File: src/rtl/game_flow_ctrl_pkg.sv
// Shared constants for the game sequencer: state encodings, PS/2 make codes
// and datapath widths, plus the saturating score increment.
package game_pkg;

    localparam int unsigned SCORE_W = 7;
    localparam int unsigned LIFE_W  = 2;
    localparam int unsigned STATE_W = 3;
    localparam int unsigned CNT_W   = 8;

    // Game state encodings (visible on the state output for VGA overlay select)
    localparam logic [STATE_W-1:0] ST_TITLE = 3'd0;
    localparam logic [STATE_W-1:0] ST_PLAY  = 3'd1;
    localparam logic [STATE_W-1:0] ST_HIT   = 3'd2;
    localparam logic [STATE_W-1:0] ST_PAUSE = 3'd3;
    localparam logic [STATE_W-1:0] ST_OVER  = 3'd4;

    // PS/2 set-2 make codes
    localparam logic [7:0] KEY_ENTER = 8'h5A;
    localparam logic [7:0] KEY_PAUSE = 8'h4D;
    localparam logic [7:0] KEY_ESC   = 8'h76;

    function automatic logic [SCORE_W-1:0] sat_inc(input logic [SCORE_W-1:0] v,
                                                   input logic [SCORE_W-1:0] max_v);
        return (v >= max_v) ? max_v : v + 1'b1;
    endfunction

endpackage

File: src/rtl/game_flow_ctrl_if.sv
// Event inputs from the key decoder / collision datapath and the
// status outputs toward the display path, bundled as one interface.
interface game_flow_ctrl_if;
    import game_pkg::*;

    logic                 frame_tick;
    logic                 key_valid;
    logic [7:0]           key_code;
    logic                 collide;
    logic                 coin;
    logic [SCORE_W-1:0]   score;
    logic [LIFE_W-1:0]    life;
    logic [STATE_W-1:0]   state;
    logic                 run_en;
    logic                 blink;
    logic                 new_game;

    modport master (
        output frame_tick, key_valid, key_code, collide, coin,
        input  score, life, state, run_en, blink, new_game
    );

    modport slave (
        input  frame_tick, key_valid, key_code, collide, coin,
        output score, life, state, run_en, blink, new_game
    );

endinterface

File: src/rtl/game_flow_ctrl_frame_down_cnt.sv
// Loadable frame down-counter. Load wins over tick; tick decrements unless
// held or already zero. Exposes the next value so the owner can register
// outputs derived from it without an extra cycle of lag.
module frame_down_cnt #(
    parameter int unsigned W = 8
) (
    input  logic         clk,
    input  logic         rst_n,
    input  logic         load_i,
    input  logic [W-1:0] load_val_i,
    input  logic         tick_i,
    input  logic         hold_i,
    output logic [W-1:0] cnt_o,
    output logic [W-1:0] cnt_next_o,
    output logic         zero_o,
    output logic         one_o
);

    logic [W-1:0] cnt_q;
    logic [W-1:0] cnt_d;

    // Next count: load, else decrement on an unheld tick, else hold
    always_comb begin
        cnt_d = cnt_q;
        if (load_i) begin
            cnt_d = load_val_i;
        end else if (tick_i && !hold_i && (cnt_q != '0)) begin
            cnt_d = cnt_q - 1'b1;
        end
    end

    // Count register
    always_ff @(posedge clk or negedge rst_n) begin
        if (!rst_n) begin
            cnt_q <= '0;
        end else begin
            cnt_q <= cnt_d;
        end
    end

    assign cnt_o      = cnt_q;
    assign cnt_next_o = cnt_d;
    assign zero_o     = (cnt_q == '0);
    assign one_o      = (cnt_q == W'(1));

endmodule

File: src/rtl/game_flow_ctrl.sv
// Game-level sequencer: owns game state, score and lives, gates object
// motion via run_en and pulses new_game on TITLE->PLAY. All outputs are
// registered and reflect the qualifying input one cycle later.
module game_flow_ctrl
    import game_pkg::*;
#(
    parameter int unsigned LIVES_INIT  = 3,
    parameter int unsigned SCORE_MAX   = 99,
    parameter int unsigned HIT_FRAMES  = 60,
    parameter int unsigned OVER_FRAMES = 180
) (
    input  logic             clk,
    input  logic             rst_n,
    game_flow_ctrl_if.slave  bus
);

    localparam logic [LIFE_W-1:0]  LIVES_V = LIFE_W'(LIVES_INIT);
    localparam logic [SCORE_W-1:0] SMAX_V  = SCORE_W'(SCORE_MAX);
    localparam logic [CNT_W-1:0]   HIT_V   = CNT_W'(HIT_FRAMES);
    localparam logic [CNT_W-1:0]   OVER_V  = CNT_W'(OVER_FRAMES);

    logic [STATE_W-1:0] state_q,  state_d;
    logic [STATE_W-1:0] resume_q, resume_d;
    logic [SCORE_W-1:0] score_q,  score_d;
    logic [LIFE_W-1:0]  life_q,   life_d;
    logic               run_en_q, run_en_d;
    logic               blink_q,  blink_d;
    logic               new_game_q, new_game_d;

    logic               key_enter, key_pause, key_esc;
    logic               hit_load, hit_freeze, hit_hold;
    logic               over_load, over_hold;
    logic [CNT_W-1:0]   hit_cnt, hit_next;
    logic [CNT_W-1:0]   over_cnt, over_next;
    logic               hit_zero, hit_one, over_zero, over_one;
    logic               unused_cnt;

    assign key_enter = bus.key_valid && (bus.key_code == KEY_ENTER);
    assign key_pause = bus.key_valid && (bus.key_code == KEY_PAUSE);
    assign key_esc   = bus.key_valid && (bus.key_code == KEY_ESC);

    // Invulnerability counter runs only in HIT and freezes on the cycle PAUSE is taken
    assign hit_hold  = (state_q != ST_HIT) || hit_freeze;
    assign over_hold = (state_q != ST_OVER);

    frame_down_cnt #(.W(CNT_W)) u_hit_cnt (
        .clk        (clk),
        .rst_n      (rst_n),
        .load_i     (hit_load),
        .load_val_i (HIT_V),
        .tick_i     (bus.frame_tick),
        .hold_i     (hit_hold),
        .cnt_o      (hit_cnt),
        .cnt_next_o (hit_next),
        .zero_o     (hit_zero),
        .one_o      (hit_one)
    );

    frame_down_cnt #(.W(CNT_W)) u_over_cnt (
        .clk        (clk),
        .rst_n      (rst_n),
        .load_i     (over_load),
        .load_val_i (OVER_V),
        .tick_i     (bus.frame_tick),
        .hold_i     (over_hold),
        .cnt_o      (over_cnt),
        .cnt_next_o (over_next),
        .zero_o     (over_zero),
        .one_o      (over_one)
    );

    assign unused_cnt = ^{hit_cnt, over_cnt, over_next};

    // Next-state: ESC beats collide beats P; coin applies in PLAY/HIT regardless
    always_comb begin
        state_d    = state_q;
        resume_d   = resume_q;
        score_d    = score_q;
        life_d     = life_q;
        new_game_d = 1'b0;
        hit_load   = 1'b0;
        hit_freeze = 1'b0;
        over_load  = 1'b0;

        case (state_q)
            ST_TITLE: begin
                if (key_enter) begin
                    state_d    = ST_PLAY;
                    score_d    = '0;
                    life_d     = LIVES_V;
                    new_game_d = 1'b1;
                end
            end

            ST_PLAY: begin
                if (bus.coin) begin
                    score_d = sat_inc(score_q, SMAX_V);
                end
                if (key_esc) begin
                    state_d = ST_TITLE;
                end else if (bus.collide) begin
                    if (life_q <= LIFE_W'(1)) begin
                        life_d    = '0;
                        over_load = 1'b1;
                        state_d   = ST_OVER;
                    end else begin
                        life_d   = life_q - 1'b1;
                        hit_load = 1'b1;
                        state_d  = ST_HIT;
                    end
                end else if (key_pause) begin
                    state_d  = ST_PAUSE;
                    resume_d = ST_PLAY;
                end
            end

            ST_HIT: begin
                if (bus.coin) begin
                    score_d = sat_inc(score_q, SMAX_V);
                end
                // Pausing freezes the counter even if a tick lands in the same
                // cycle, so a resumed HIT always has a non-zero count to expire.
                if (key_esc) begin
                    state_d = ST_TITLE;
                end else if (key_pause) begin
                    state_d    = ST_PAUSE;
                    resume_d   = ST_HIT;
                    hit_freeze = 1'b1;
                end else if (bus.frame_tick && (hit_one || hit_zero)) begin
                    state_d = ST_PLAY;
                end
            end

            ST_PAUSE: begin
                if (key_esc) begin
                    state_d = ST_TITLE;
                end else if (key_pause) begin
                    state_d = resume_q;
                end
            end

            ST_OVER: begin
                if (bus.frame_tick && (over_one || over_zero)) begin
                    state_d = ST_TITLE;
                end
            end

            default: begin
                state_d = ST_TITLE;
            end
        endcase

        run_en_d = (state_d == ST_PLAY) || (state_d == ST_HIT);
        blink_d  = (state_d == ST_HIT) && hit_next[3];
    end

    // Game state, score/life and registered outputs
    always_ff @(posedge clk or negedge rst_n) begin
        if (!rst_n) begin
            state_q    <= ST_TITLE;
            resume_q   <= ST_PLAY;
            score_q    <= '0;
            life_q     <= LIVES_V;
            run_en_q   <= 1'b0;
            blink_q    <= 1'b0;
            new_game_q <= 1'b0;
        end else begin
            state_q    <= state_d;
            resume_q   <= resume_d;
            score_q    <= score_d;
            life_q     <= life_d;
            run_en_q   <= run_en_d;
            blink_q    <= blink_d;
            new_game_q <= new_game_d;
        end
    end

    assign bus.state    = state_q;
    assign bus.score    = score_q;
    assign bus.life     = life_q;
    assign bus.run_en   = run_en_q;
    assign bus.blink    = blink_q;
    assign bus.new_game = new_game_q;

endmodule

File: src/flat_wrapper.sv
// flat-port wrapper written by rule: the top's interface ports become plain ports
module game_flow_ctrl_flat import game_pkg::*;
#(
    parameter int unsigned LIVES_INIT  = 3,
    parameter int unsigned SCORE_MAX   = 99,
    parameter int unsigned HIT_FRAMES  = 60,
    parameter int unsigned OVER_FRAMES = 180
)
  (clk, rst_n, bus_frame_tick, bus_key_valid, bus_key_code, bus_collide, bus_coin, bus_score, bus_life, bus_state, bus_run_en, bus_blink, bus_new_game);
  game_flow_ctrl_if bus_i ();
  input  logic clk;
  input  logic rst_n;
  input wire logic [$bits(bus_i.frame_tick)-1:0] bus_frame_tick;
  input wire logic [$bits(bus_i.key_valid)-1:0] bus_key_valid;
  input wire logic [$bits(bus_i.key_code)-1:0] bus_key_code;
  input wire logic [$bits(bus_i.collide)-1:0] bus_collide;
  input wire logic [$bits(bus_i.coin)-1:0] bus_coin;
  output wire logic [$bits(bus_i.score)-1:0] bus_score;
  output wire logic [$bits(bus_i.life)-1:0] bus_life;
  output wire logic [$bits(bus_i.state)-1:0] bus_state;
  output wire logic [$bits(bus_i.run_en)-1:0] bus_run_en;
  output wire logic [$bits(bus_i.blink)-1:0] bus_blink;
  output wire logic [$bits(bus_i.new_game)-1:0] bus_new_game;
  assign bus_i.frame_tick = bus_frame_tick;
  assign bus_i.key_valid = bus_key_valid;
  assign bus_i.key_code = bus_key_code;
  assign bus_i.collide = bus_collide;
  assign bus_i.coin = bus_coin;
  assign bus_score = bus_i.score;
  assign bus_life = bus_i.life;
  assign bus_state = bus_i.state;
  assign bus_run_en = bus_i.run_en;
  assign bus_blink = bus_i.blink;
  assign bus_new_game = bus_i.new_game;
  game_flow_ctrl #(.LIVES_INIT(LIVES_INIT), .SCORE_MAX(SCORE_MAX), .HIT_FRAMES(HIT_FRAMES), .OVER_FRAMES(OVER_FRAMES)) u_core (.clk(clk), .rst_n(rst_n), .bus(bus_i));
endmodule
File: config.mk
export PLATFORM = ihp-sg13g2
export DESIGN_NAME = game_flow_ctrl_flat
export DESIGN_NICKNAME = d
export VERILOG_FILES = /design/src/rtl/game_flow_ctrl_pkg.sv /design/src/rtl/game_flow_ctrl_if.sv /design/src/rtl/game_flow_ctrl_frame_down_cnt.sv /design/src/rtl/game_flow_ctrl.sv /design/src/flat_wrapper.sv
export SDC_FILE = /design/constraint.sdc
export NUM_CORES = 1
export LEC_CHECK = 0
export ABC_AREA = 1
export BUFFER_PORTS_ARGS = -buffer_cell sg13g2_buf_1
export CAP_MARGIN = 20
export CORE_MARGIN = 35
export CORE_UTILIZATION = 57
export DETAILED_ROUTE_END_ITERATION = 12
export GPL_TIMING_DRIVEN = 0
export MAX_ROUTING_LAYER = Metal4
export PLACE_DENSITY = 0.83
export SYNTH_ARGS = -nofsm -noshare
export SYNTH_HDL_FRONTEND = slang
export SYNTH_SLANG_ARGS = --single-unit
File: constraint.sdc
create_clock -name clk -period 1.5 [get_ports clk]
set_clock_uncertainty 0.15 [all_clocks]
set_input_delay 0.075 -clock clk [delete_from_list [all_inputs] [get_ports clk]]
set_output_delay 0.075 -clock clk [all_outputs]
set_load 0.05 [all_outputs]
==> impl_metrics.prom, run 1 <==
# TYPE chip_impl_metric gauge
chip_impl_info{name="run_status",value="complete, no violations"} 1
chip_impl_metric{name="final-max-slew-violation-count",unit=""} 0
chip_impl_metric{name="clkSlewWorstSetupHoldPaths",unit="ps"} 40
chip_impl_metric{name="timing.critical_path.arrival",unit="ps"} 1370
chip_impl_info{name="setup.worst_path.start",value="u_core.bus.state[0]"} 1
chip_impl_info{name="critical_path.top_delay_family",value="simple AND/OR/NAND/NOR gates"} 1
chip_impl_metric{name="worst-endpoint-required",unit="ps"} 1440
chip_impl_metric{name="setup_viol",unit=""} 0
chip_impl_info{name="cells_traversed_along_the_worst_timing_path",value="inv_1 > nor3_2 > nand2_1 > nor3_1 > inv_1 > nand3_1"} 1
chip_impl_metric{name="gp_congestion",unit=""} 0.611
chip_impl_metric{name="route.detailed.vias_per_inst",unit=""} 5.46
chip_impl_metric{name="dieArea",unit="mm^2"} 0.0216
chip_impl_metric{name="area_delta_synth_final",unit="%"} 13.3
chip_impl_metric{name="powerDensity",unit="mW/mm^2"} 648
chip_impl_metric{name="core",unit="mm^2"} 0.00552
chip_impl_info{name="critical-path-slowest-cell",value="sg13g2_nor3_1"} 1
chip_impl_info{name="cts_tree",value="built"} 1
chip_impl_metric{name="gr-total-overflow",unit=""} 0
chip_impl_metric{name="avgSynthCellArea",unit="um^2"} 13.7
chip_impl_metric{name="power_leakage",unit="nW"} 124
chip_impl_info{name="rsz_0062_raised_after_global_routing",value="no"} 1
chip_impl_metric{name="layout.core_utilization",unit=""} 0.692
chip_impl_info{name="ff_to_ff_start",value="u_core.bus.state[0]"} 1
chip_impl_metric{name="drv_cap",unit=""} 0
chip_impl_metric{name="port-buffer-count",unit=""} 28
chip_impl_metric{name="final_hold_viol_count",unit=""} 0
chip_impl_metric{name="max_slew.worst_pin.slew",unit="ps"} 330
chip_impl_metric{name="io-pin-count",unit=""} 29
chip_impl_info{name="last_element_of_the_critical_path",value="u_core.u_over_cnt.cnt_o[2]"} 1
chip_impl_info{name="end_kind",value="flop"} 1
chip_impl_info{name="hp-class",value="in -> reg"} 1
chip_impl_metric{name="final_min_period_over_clock_period",unit=""} 0.950
chip_impl_metric{name="yosysTopAreaCellShare",unit=""} 0.480
chip_impl_metric{name="cpPeakStageDelay",unit="ps"} 290
chip_impl_metric{name="floorplan.rows",unit=""} 19
chip_impl_metric{name="fraction_of_layout_cells_with_a_size_suffix_above_1",unit=""} 0.0872
chip_impl_metric{name="grt_start_max_net_pins",unit=""} 9
chip_impl_metric{name="antenna_found_initial",unit=""} 0
chip_impl_metric{name="worst_skew_pair_latency",unit="ps"} 220
chip_impl_metric{name="die_w",unit="um"} 147
chip_impl_metric{name="critical_path.max_fanout",unit=""} 8
chip_impl_metric{name="postSynthNetCount",unit=""} 260
chip_impl_info{name="holdCritStartpoint",value="bus_coin"} 1
chip_impl_metric{name="number_of_global_route_vias_before_repair",unit=""} 1592
chip_impl_info{name="ys_dominant_reg_cell",value="sg13g2_dfrbpq_1"} 1
chip_impl_metric{name="wl_per_cell",unit="um"} 20.5
chip_impl_metric{name="synth_area",unit="mm^2"} 0.00337
chip_impl_metric{name="routed_wirelength",unit="um"} 6110
chip_impl_metric{name="cp.buffers_inverters",unit=""} 2
chip_impl_info{name="route.top_layer_used",value="Metal4"} 1
chip_impl_metric{name="slew_headroom",unit=""} 0.868
chip_impl_metric{name="wl_metal2",unit="um"} 3310
chip_impl_metric{name="metal3WireLength",unit="um"} 2720
chip_impl_metric{name="htree_levels",unit=""} 3
chip_impl_metric{name="initialDrtViolationCount",unit=""} 130
chip_impl_metric{name="detailed_routing_iterations_pass_1",unit=""} 4
chip_impl_metric{name="grt_util_all_layers",unit=""} 0.0538
chip_impl_info{name="cpMostUsedCell",value="sg13g2_inv_1"} 1
chip_impl_metric{name="antenna-diode-count",unit=""} 0
chip_impl_metric{name="synth-warning-count",unit=""} 1
chip_impl_info{name="setup.worst_path.class",value="reg -> reg"} 1
chip_impl_metric{name="hpwlAfterDp",unit="um"} 4940
chip_impl_metric{name="regToRegSetupSlack",unit="ps"} 80
chip_impl_metric{name="remaining_drc_errors",unit=""} 0
chip_impl_metric{name="final.fill_count",unit=""} 276
chip_impl_metric{name="post_synth_inst_count",unit=""} 246
chip_impl_info{name="netlist_top_cells_area",value="sg13g2_dfrbpq_1 (48%), sg13g2_nand2_1 (14%), sg13g2_nand3_1 (5.4%)"} 1
chip_impl_metric{name="clockBufferDepth",unit=""} 2
chip_impl_metric{name="cts_made_buffers",unit=""} 9
chip_impl_metric{name="yosysSeqAreaShare",unit=""} 0.480
chip_impl_metric{name="start_util",unit=""} 0.611
chip_impl_metric{name="tapCellCount",unit=""} 0
chip_impl_metric{name="tns",unit="ps"} 0
chip_impl_metric{name="wire_length_of_the_first_global_routing_pass",unit="um"} 9560
chip_impl_metric{name="number_of_max_fanout_violations_in_the_final_report",unit=""} 0
chip_impl_metric{name="count_of_state_elements_after_synthesis",unit=""} 33
chip_impl_metric{name="route.vias.total",unit=""} 1627
chip_impl_metric{name="max_clk_rate",unit="MHz"} 702
chip_impl_metric{name="ir_worst_vdd",unit="mV"} 3.75
chip_impl_info{name="reg2reg_to",value="u_core.u_over_cnt.cnt_o[2]"} 1
chip_impl_metric{name="rr_worst_depth",unit=""} 6
chip_impl_info{name="netlist.top_cell.by_area",value="sg13g2_dfrbpq_1"} 1
chip_impl_metric{name="synth_cell_types",unit=""} 22
chip_impl_metric{name="cts.sink_count",unit=""} 33
chip_impl_info{name="cts-root-buf",value="sg13g2_buf_4"} 1
chip_impl_metric{name="antenna_left",unit=""} 0
chip_impl_metric{name="dr_wl_metal4",unit="um"} 90
chip_impl_metric{name="path_depth",unit=""} 6
chip_impl_metric{name="final_period_minus_worst_setup_slack",unit="ps"} 1420
chip_impl_metric{name="layout.nets",unit=""} 307
chip_impl_metric{name="die_h",unit="um"} 147
chip_impl_info{name="setup.worst_path.start_class",value="flop"} 1
==> cell usage in the layout (no fill, tap or decap) <==
master                instances
sg13g2_o21ai_1               13
sg13g2_inv_1                 40
sg13g2_buf_1                 34
sg13g2_nand2_2                3
sg13g2_nand3b_1               5
sg13g2_nor2b_1                3
sg13g2_inv_4                  3
sg13g2_a21oi_1               11
sg13g2_xnor2_1                2
sg13g2_nand3_1               20
sg13g2_nand4_1                4
sg13g2_buf_4                 10
sg13g2_nor4_1                 2
sg13g2_nor2_2                 2
sg13g2_and2_1                 1
sg13g2_nor2_1                25
sg13g2_inv_2                  1
sg13g2_nand2b_1               7
sg13g2_nand2_1               65
sg13g2_a22oi_1                1
sg13g2_nor3_2                 6
sg13g2_dfrbpq_2               1
sg13g2_dfrbpq_1              32
sg13g2_dlygate4sd3_1          1
sg13g2_nor3_1                 5
sg13g2_or3_1                  1
==> routing by layer <==
layer,global-route usage,vias to the layer above
Metal5,-,-
Metal4,0,0
Metal3,0.0625,25
Metal2,0.0966,687
Metal1,-,915
==> final cells by class <==
class	instances	area, um^2	share of cell area
flip-flops and latches	33	1620	0.424
multi-input cells	176	1530	0.401
repair buffers	36	278	0.0728
inverters	37	220	0.0575
clock buffers	9	131	0.0342
clock inverters	7	38.1	0.00999
==> worst min-delay path by stage <==
stage | end | slack [ps] | cells past startpoint
floorplan | u_core.bus.blink | 20 | 0
global placement | u_core.u_hit_cnt.cnt_o[7] | 120 | 2
detailed placement | u_core.u_hit_cnt.cnt_o[7] | 120 | 2
CTS | u_core.bus.score[0] | 20 | 4
global route | u_core.bus.score[0] | 20 | 4
finish | u_core.bus.score[0] | 20 | 4
==> flip-flops by register name (all words and copies together) (netlist names) <==
name	flops
u_core.bus.blink	1
u_core.bus.life	2
u_core.bus.new_game	1
u_core.bus.run_en	1
u_core.bus.score	7
u_core.bus.state	3
u_core.resume_q	2
u_core.u_hit_cnt.cnt_o	8
u_core.u_over_cnt.cnt_o	8
==> cells in the mapped netlist (2+ instances only) <==
cell type,n
sg13g2_a21oi_1,11
sg13g2_dfrbpq_1,33
sg13g2_inv_1,33
sg13g2_inv_4,3
sg13g2_nand2_1,65
sg13g2_nand2_2,3
sg13g2_nand2b_1,7
sg13g2_nand3_1,20
sg13g2_nand3b_1,5
sg13g2_nand4_1,4
sg13g2_nor2_1,25
sg13g2_nor2_2,2
sg13g2_nor2b_1,3
sg13g2_nor3_1,5
sg13g2_nor3_2,6
sg13g2_nor4_1,2
sg13g2_o21ai_1,13
sg13g2_xnor2_1,2
==> repair_timing <==
action,4_1_cts,5_1_grt
resized for setup,0,1
endpoints found under the setup margin,0,6
hold buffers,1,0
hold endpoints to repair,1,0
setup buffers,0,2
==> power by group <==
part	internal (W)	total, W	switching (W)
sequential	0.00142	0.00150	0.0000794
clock	0.000233	0.000444	0.000211
combinational	0.000171	0.000524	0.000353
total	0.00183	0.00247	0.000644
==> cell families (layout without fill, tap and decap cells) <==
group,Yosys count,after routing,share of synthesized area
simple gates,149,149,0.378
buf+inv,37,89,0.0652
flops,33,33,0.480
compound gates,25,25,0.0679
xor+xnor,2,2,0.00862
==> metrics by stage <==
step	setup WS, ps	std cells	hold slack (ps)	area, um^2	power (W)
2_1_floorplan	155	246	22.0	3370	0.00190
3_3_place_gp	89.7	274	119	3570	0.00202
3_5_place_dp	74.5	279	118	3610	0.00204
4_1_cts	77.1	296	15.3	3790	0.00249
5_1_grt	2.08	298	21.1	3820	0.00259
6_report	75.5	298	23.4	3820	0.00247
==> worst register-to-register path, stage by stage, from the launching register on <==
cell,delay (ps)
sg13g2_dfrbpq_1,270
sg13g2_inv_1,70
sg13g2_nor3_2,150
sg13g2_nand2_1,90
sg13g2_nor3_1,290
sg13g2_inv_1,190
sg13g2_nand3_1,90
Note: power is estimated with default switching activity, not from simulation.
==> inputs of run 2 (changes only) <==
- CELL_PAD_IN_SITES_DETAIL_PLACEMENT: not set -> 0
- CELL_PAD_IN_SITES_GLOBAL_PLACEMENT: not set -> 1
- CORE_UTILIZATION: 57 -> 44
==> run 2 against run 1 <==
  * Core utilization decreased by 16 points
  * Global-route usage fell by 0.39 points
  * Cell area rose by 0.38%
  * Flip-flop and latch count unchanged
  * Combinational power is 2% lower
  * Sequential share of layout area decreased by 0.16 points
  * Register-to-register slack improved by 60 ps
  * Maximum frequency grew 4.2%
  * Critical endpoint is now u_core.u_over_cnt.cnt_o[6]
==> impl_metrics.prom, run 2 (synthesis results as in run 1) <==
# TYPE chip_impl_metric gauge
chip_impl_metric{name="clock_share_of_power",unit=""} 0.184
chip_impl_info{name="critical_path.top_delay_family",value="simple AND/OR/NAND/NOR gates"} 1
chip_impl_metric{name="io-pin-count",unit=""} 29
chip_impl_metric{name="floorplan.rows",unit=""} 22
chip_impl_metric{name="antenna-diode-count",unit=""} 0
chip_impl_metric{name="tns",unit="ps"} 0
chip_impl_info{name="setup.worst_path.start_class",value="flop"} 1
chip_impl_metric{name="layout.core_utilization",unit=""} 0.527
chip_impl_metric{name="wl_per_cell",unit="um"} 20.8
chip_impl_metric{name="cts.sink_count",unit=""} 33
chip_impl_info{name="run_status",value="complete, no violations"} 1
chip_impl_metric{name="clkSlewWorstSetupHoldPaths",unit="ps"} 40
chip_impl_metric{name="initialDrtViolationCount",unit=""} 93
chip_impl_metric{name="timing.critical_path.arrival",unit="ps"} 1320
chip_impl_metric{name="gr-total-overflow",unit=""} 0
chip_impl_metric{name="p_int",unit="W"} 0.00183
chip_impl_metric{name="htree_levels",unit=""} 3
chip_impl_metric{name="worst_skew_pair_latency",unit="ps"} 220
chip_impl_metric{name="ir_worst_vdd",unit="mV"} 5.47
chip_impl_metric{name="antenna_found_initial",unit=""} 0
chip_impl_metric{name="critical_path.max_fanout",unit=""} 7
chip_impl_metric{name="antenna_left",unit=""} 0
chip_impl_metric{name="port-buffer-count",unit=""} 28
chip_impl_metric{name="number_of_max_fanout_violations_in_the_final_report",unit=""} 0
chip_impl_metric{name="final-max-slew-violation-count",unit=""} 0
chip_impl_metric{name="layout.nets",unit=""} 308
chip_impl_metric{name="grt_util_all_layers",unit=""} 0.0500
chip_impl_metric{name="hold_depth",unit=""} 4
chip_impl_metric{name="final_period_minus_worst_setup_slack",unit="ps"} 1370
chip_impl_metric{name="max_clk_rate",unit="MHz"} 731
chip_impl_metric{name="seq_power_share",unit=""} 0.608
chip_impl_info{name="critical-path-slowest-cell",value="sg13g2_dfrbpq_1"} 1
chip_impl_metric{name="clockBufferDepth",unit=""} 2
chip_impl_metric{name="worst-endpoint-required",unit="ps"} 1450
chip_impl_metric{name="final_hold_viol_count",unit=""} 0
chip_impl_metric{name="rr_worst_depth",unit=""} 7
chip_impl_metric{name="detailed_routing_iterations_pass_1",unit=""} 4
chip_impl_metric{name="routed_wirelength",unit="um"} 6210
chip_impl_info{name="hp-class",value="in -> reg"} 1
chip_impl_metric{name="start_util",unit=""} 0.464
chip_impl_metric{name="area_delta_synth_final",unit="%"} 13.7
chip_impl_metric{name="drv_cap",unit=""} 0
chip_impl_metric{name="cts_made_buffers",unit=""} 9
chip_impl_metric{name="pre_cts_slack",unit="ps"} 13.5
chip_impl_info{name="mostFrequentLayoutCells",value="sg13g2_nand2_1 (65), sg13g2_inv_1 (40), sg13g2_buf_1 (35)"} 1
chip_impl_metric{name="route.vias.total",unit=""} 1586
chip_impl_info{name="rsz_0062_raised_after_global_routing",value="no"} 1
chip_impl_metric{name="route.detailed.vias_per_inst",unit=""} 5.30
chip_impl_metric{name="cp.buffers_inverters",unit=""} 2
chip_impl_metric{name="wire_length_of_the_first_global_routing_pass",unit="um"} 9880
chip_impl_metric{name="final.fill_count",unit=""} 452
chip_impl_metric{name="hpwlAfterDp",unit="um"} 4940
chip_impl_metric{name="remaining_drc_errors",unit=""} 0
chip_impl_metric{name="slew_headroom",unit=""} 0.893
chip_impl_metric{name="dieArea",unit="mm^2"} 0.0248
chip_impl_metric{name="cpPeakStageDelay",unit="ps"} 290
chip_impl_info{name="setup.worst_path.class",value="reg -> reg"} 1
chip_impl_metric{name="path_depth",unit=""} 7
chip_impl_metric{name="share_comb_of_total_power",unit=""} 0.208
chip_impl_metric{name="powerDensity",unit="mW/mm^2"} 644
chip_impl_info{name="layout_commonest_cell",value="sg13g2_nand2_1"} 1
chip_impl_metric{name="tapCellCount",unit=""} 0
chip_impl_metric{name="post-route-worst-setup-slack",unit="ps"} 133
chip_impl_metric{name="number_of_global_route_vias_before_repair",unit=""} 1662
chip_impl_metric{name="setup_viol",unit=""} 0
chip_impl_metric{name="core",unit="mm^2"} 0.00726
chip_impl_info{name="cpMostUsedCell",value="sg13g2_inv_1"} 1
chip_impl_info{name="cells_traversed_along_the_worst_timing_path",value="inv_1 > nor3_1 > inv_1 > nor3_2 > nand2_1 > xnor2_1 > nor2_1"} 1
chip_impl_metric{name="fraction_of_layout_cells_with_a_size_suffix_above_1",unit=""} 0.0903
chip_impl_metric{name="grt_start_max_net_pins",unit=""} 9
chip_impl_info{name="end_kind",value="flop"} 1
chip_impl_info{name="cts-root-buf",value="sg13g2_buf_4"} 1
chip_impl_metric{name="die_h",unit="um"} 157
chip_impl_metric{name="netSwitchingPower",unit="W"} 0.000638
chip_impl_metric{name="max_slew.worst_pin.slew",unit="ps"} 267
chip_impl_metric{name="gp_congestion",unit=""} 0.613
chip_impl_metric{name="p_sw_frac",unit=""} 0.259
chip_impl_metric{name="final_min_period_over_clock_period",unit=""} 0.911
chip_impl_info{name="cts_tree",value="built"} 1
chip_impl_metric{name="power_leakage",unit="nW"} 223
chip_impl_metric{name="die_w",unit="um"} 157
==> run 2: changes by cell type in the layout (fill, tap and decap cells not counted) <==
cell           change
sg13g2_nor3_1      -1
sg13g2_nor3_2      +1
sg13g2_buf_1       +1
==> run 2: layout make-up <==
cell class | count | area (um^2) | share of cell area
Sequential cell | 33 | 1620 | 0.423
Multi-Input combinational cell | 176 | 1540 | 0.402
Timing Repair Buffer | 37 | 285 | 0.0744
Inverter | 37 | 220 | 0.0573
Clock buffer | 9 | 131 | 0.0341
Clock inverter | 7 | 38.1 | 0.00995
==> run 2: repair_timing <==
action,CTS,global route
endpoints found under the setup margin,1,6
hold buffers,1,0
endpoints found under the hold margin,1,0
gates resized for setup,0,2
setup buffers,3,0
==> run 2: power groups by stage <==
stage               Clock [W]  Sequential [W]  Combinational, W
finish               0.000453         0.00150          0.000513
global placement            0         0.00151          0.000513
floorplan                   0         0.00161          0.000284
detailed placement          0         0.00152          0.000517
global route         0.000511         0.00152          0.000572
CTS                  0.000468         0.00150          0.000523
==> run 2: path summary, 6_finish.rpt <==
| path | start | slack, ps | to |
|---|---|---|---|
| max | u_core.bus.state[2] | 130 | u_core.u_over_cnt.cnt_o[6] |
| min | bus_collide | 0.8 | u_core.u_over_cnt.cnt_o[3] |
| max reg2reg | u_core.bus.state[2] | 130 | u_core.u_over_cnt.cnt_o[6] |
| min reg2reg | u_core.u_hit_cnt.cnt_o[7] | 130 | u_core.u_hit_cnt.cnt_o[7] |
| max in group asynchronous | rst_n | 830 | u_core.bus.life[0] |
| min in group asynchronous | rst_n | 70 | u_core.u_over_cnt.cnt_o[4] |
==> run 2: worst register-to-register path, stage by stage (launching register included) <==
cell,delay [ps]
sg13g2_dfrbpq_1,290
sg13g2_inv_1,100
sg13g2_nor3_1,150
sg13g2_inv_1,70
sg13g2_nor3_2,200
sg13g2_nand2_1,130
sg13g2_xnor2_1,110
sg13g2_nor2_1,50
==> run 2: metrics by stage <==
stage                     std cells  hold WS (ps)  area (um^2)  total power [W]
after global routing            299          12.0         3830          0.00260
final                           299         0.763         3830          0.00246
after detailed placement        279           118         3610          0.00203
after CTS                       299          3.11         3820          0.00249
after global placement          274           121         3570          0.00203
after floorplan                 246          22.0         3370          0.00190
==> run 2: per-layer routing <==
metal | GRT usage | wire length, um | up-vias
Metal5 | - | 0 | -
Metal2 | 0.0923 | 3500 | 658
Metal1 | - | - | 921
Metal4 | 0 | 34 | 0
Metal3 | 0.0559 | 2680 | 7
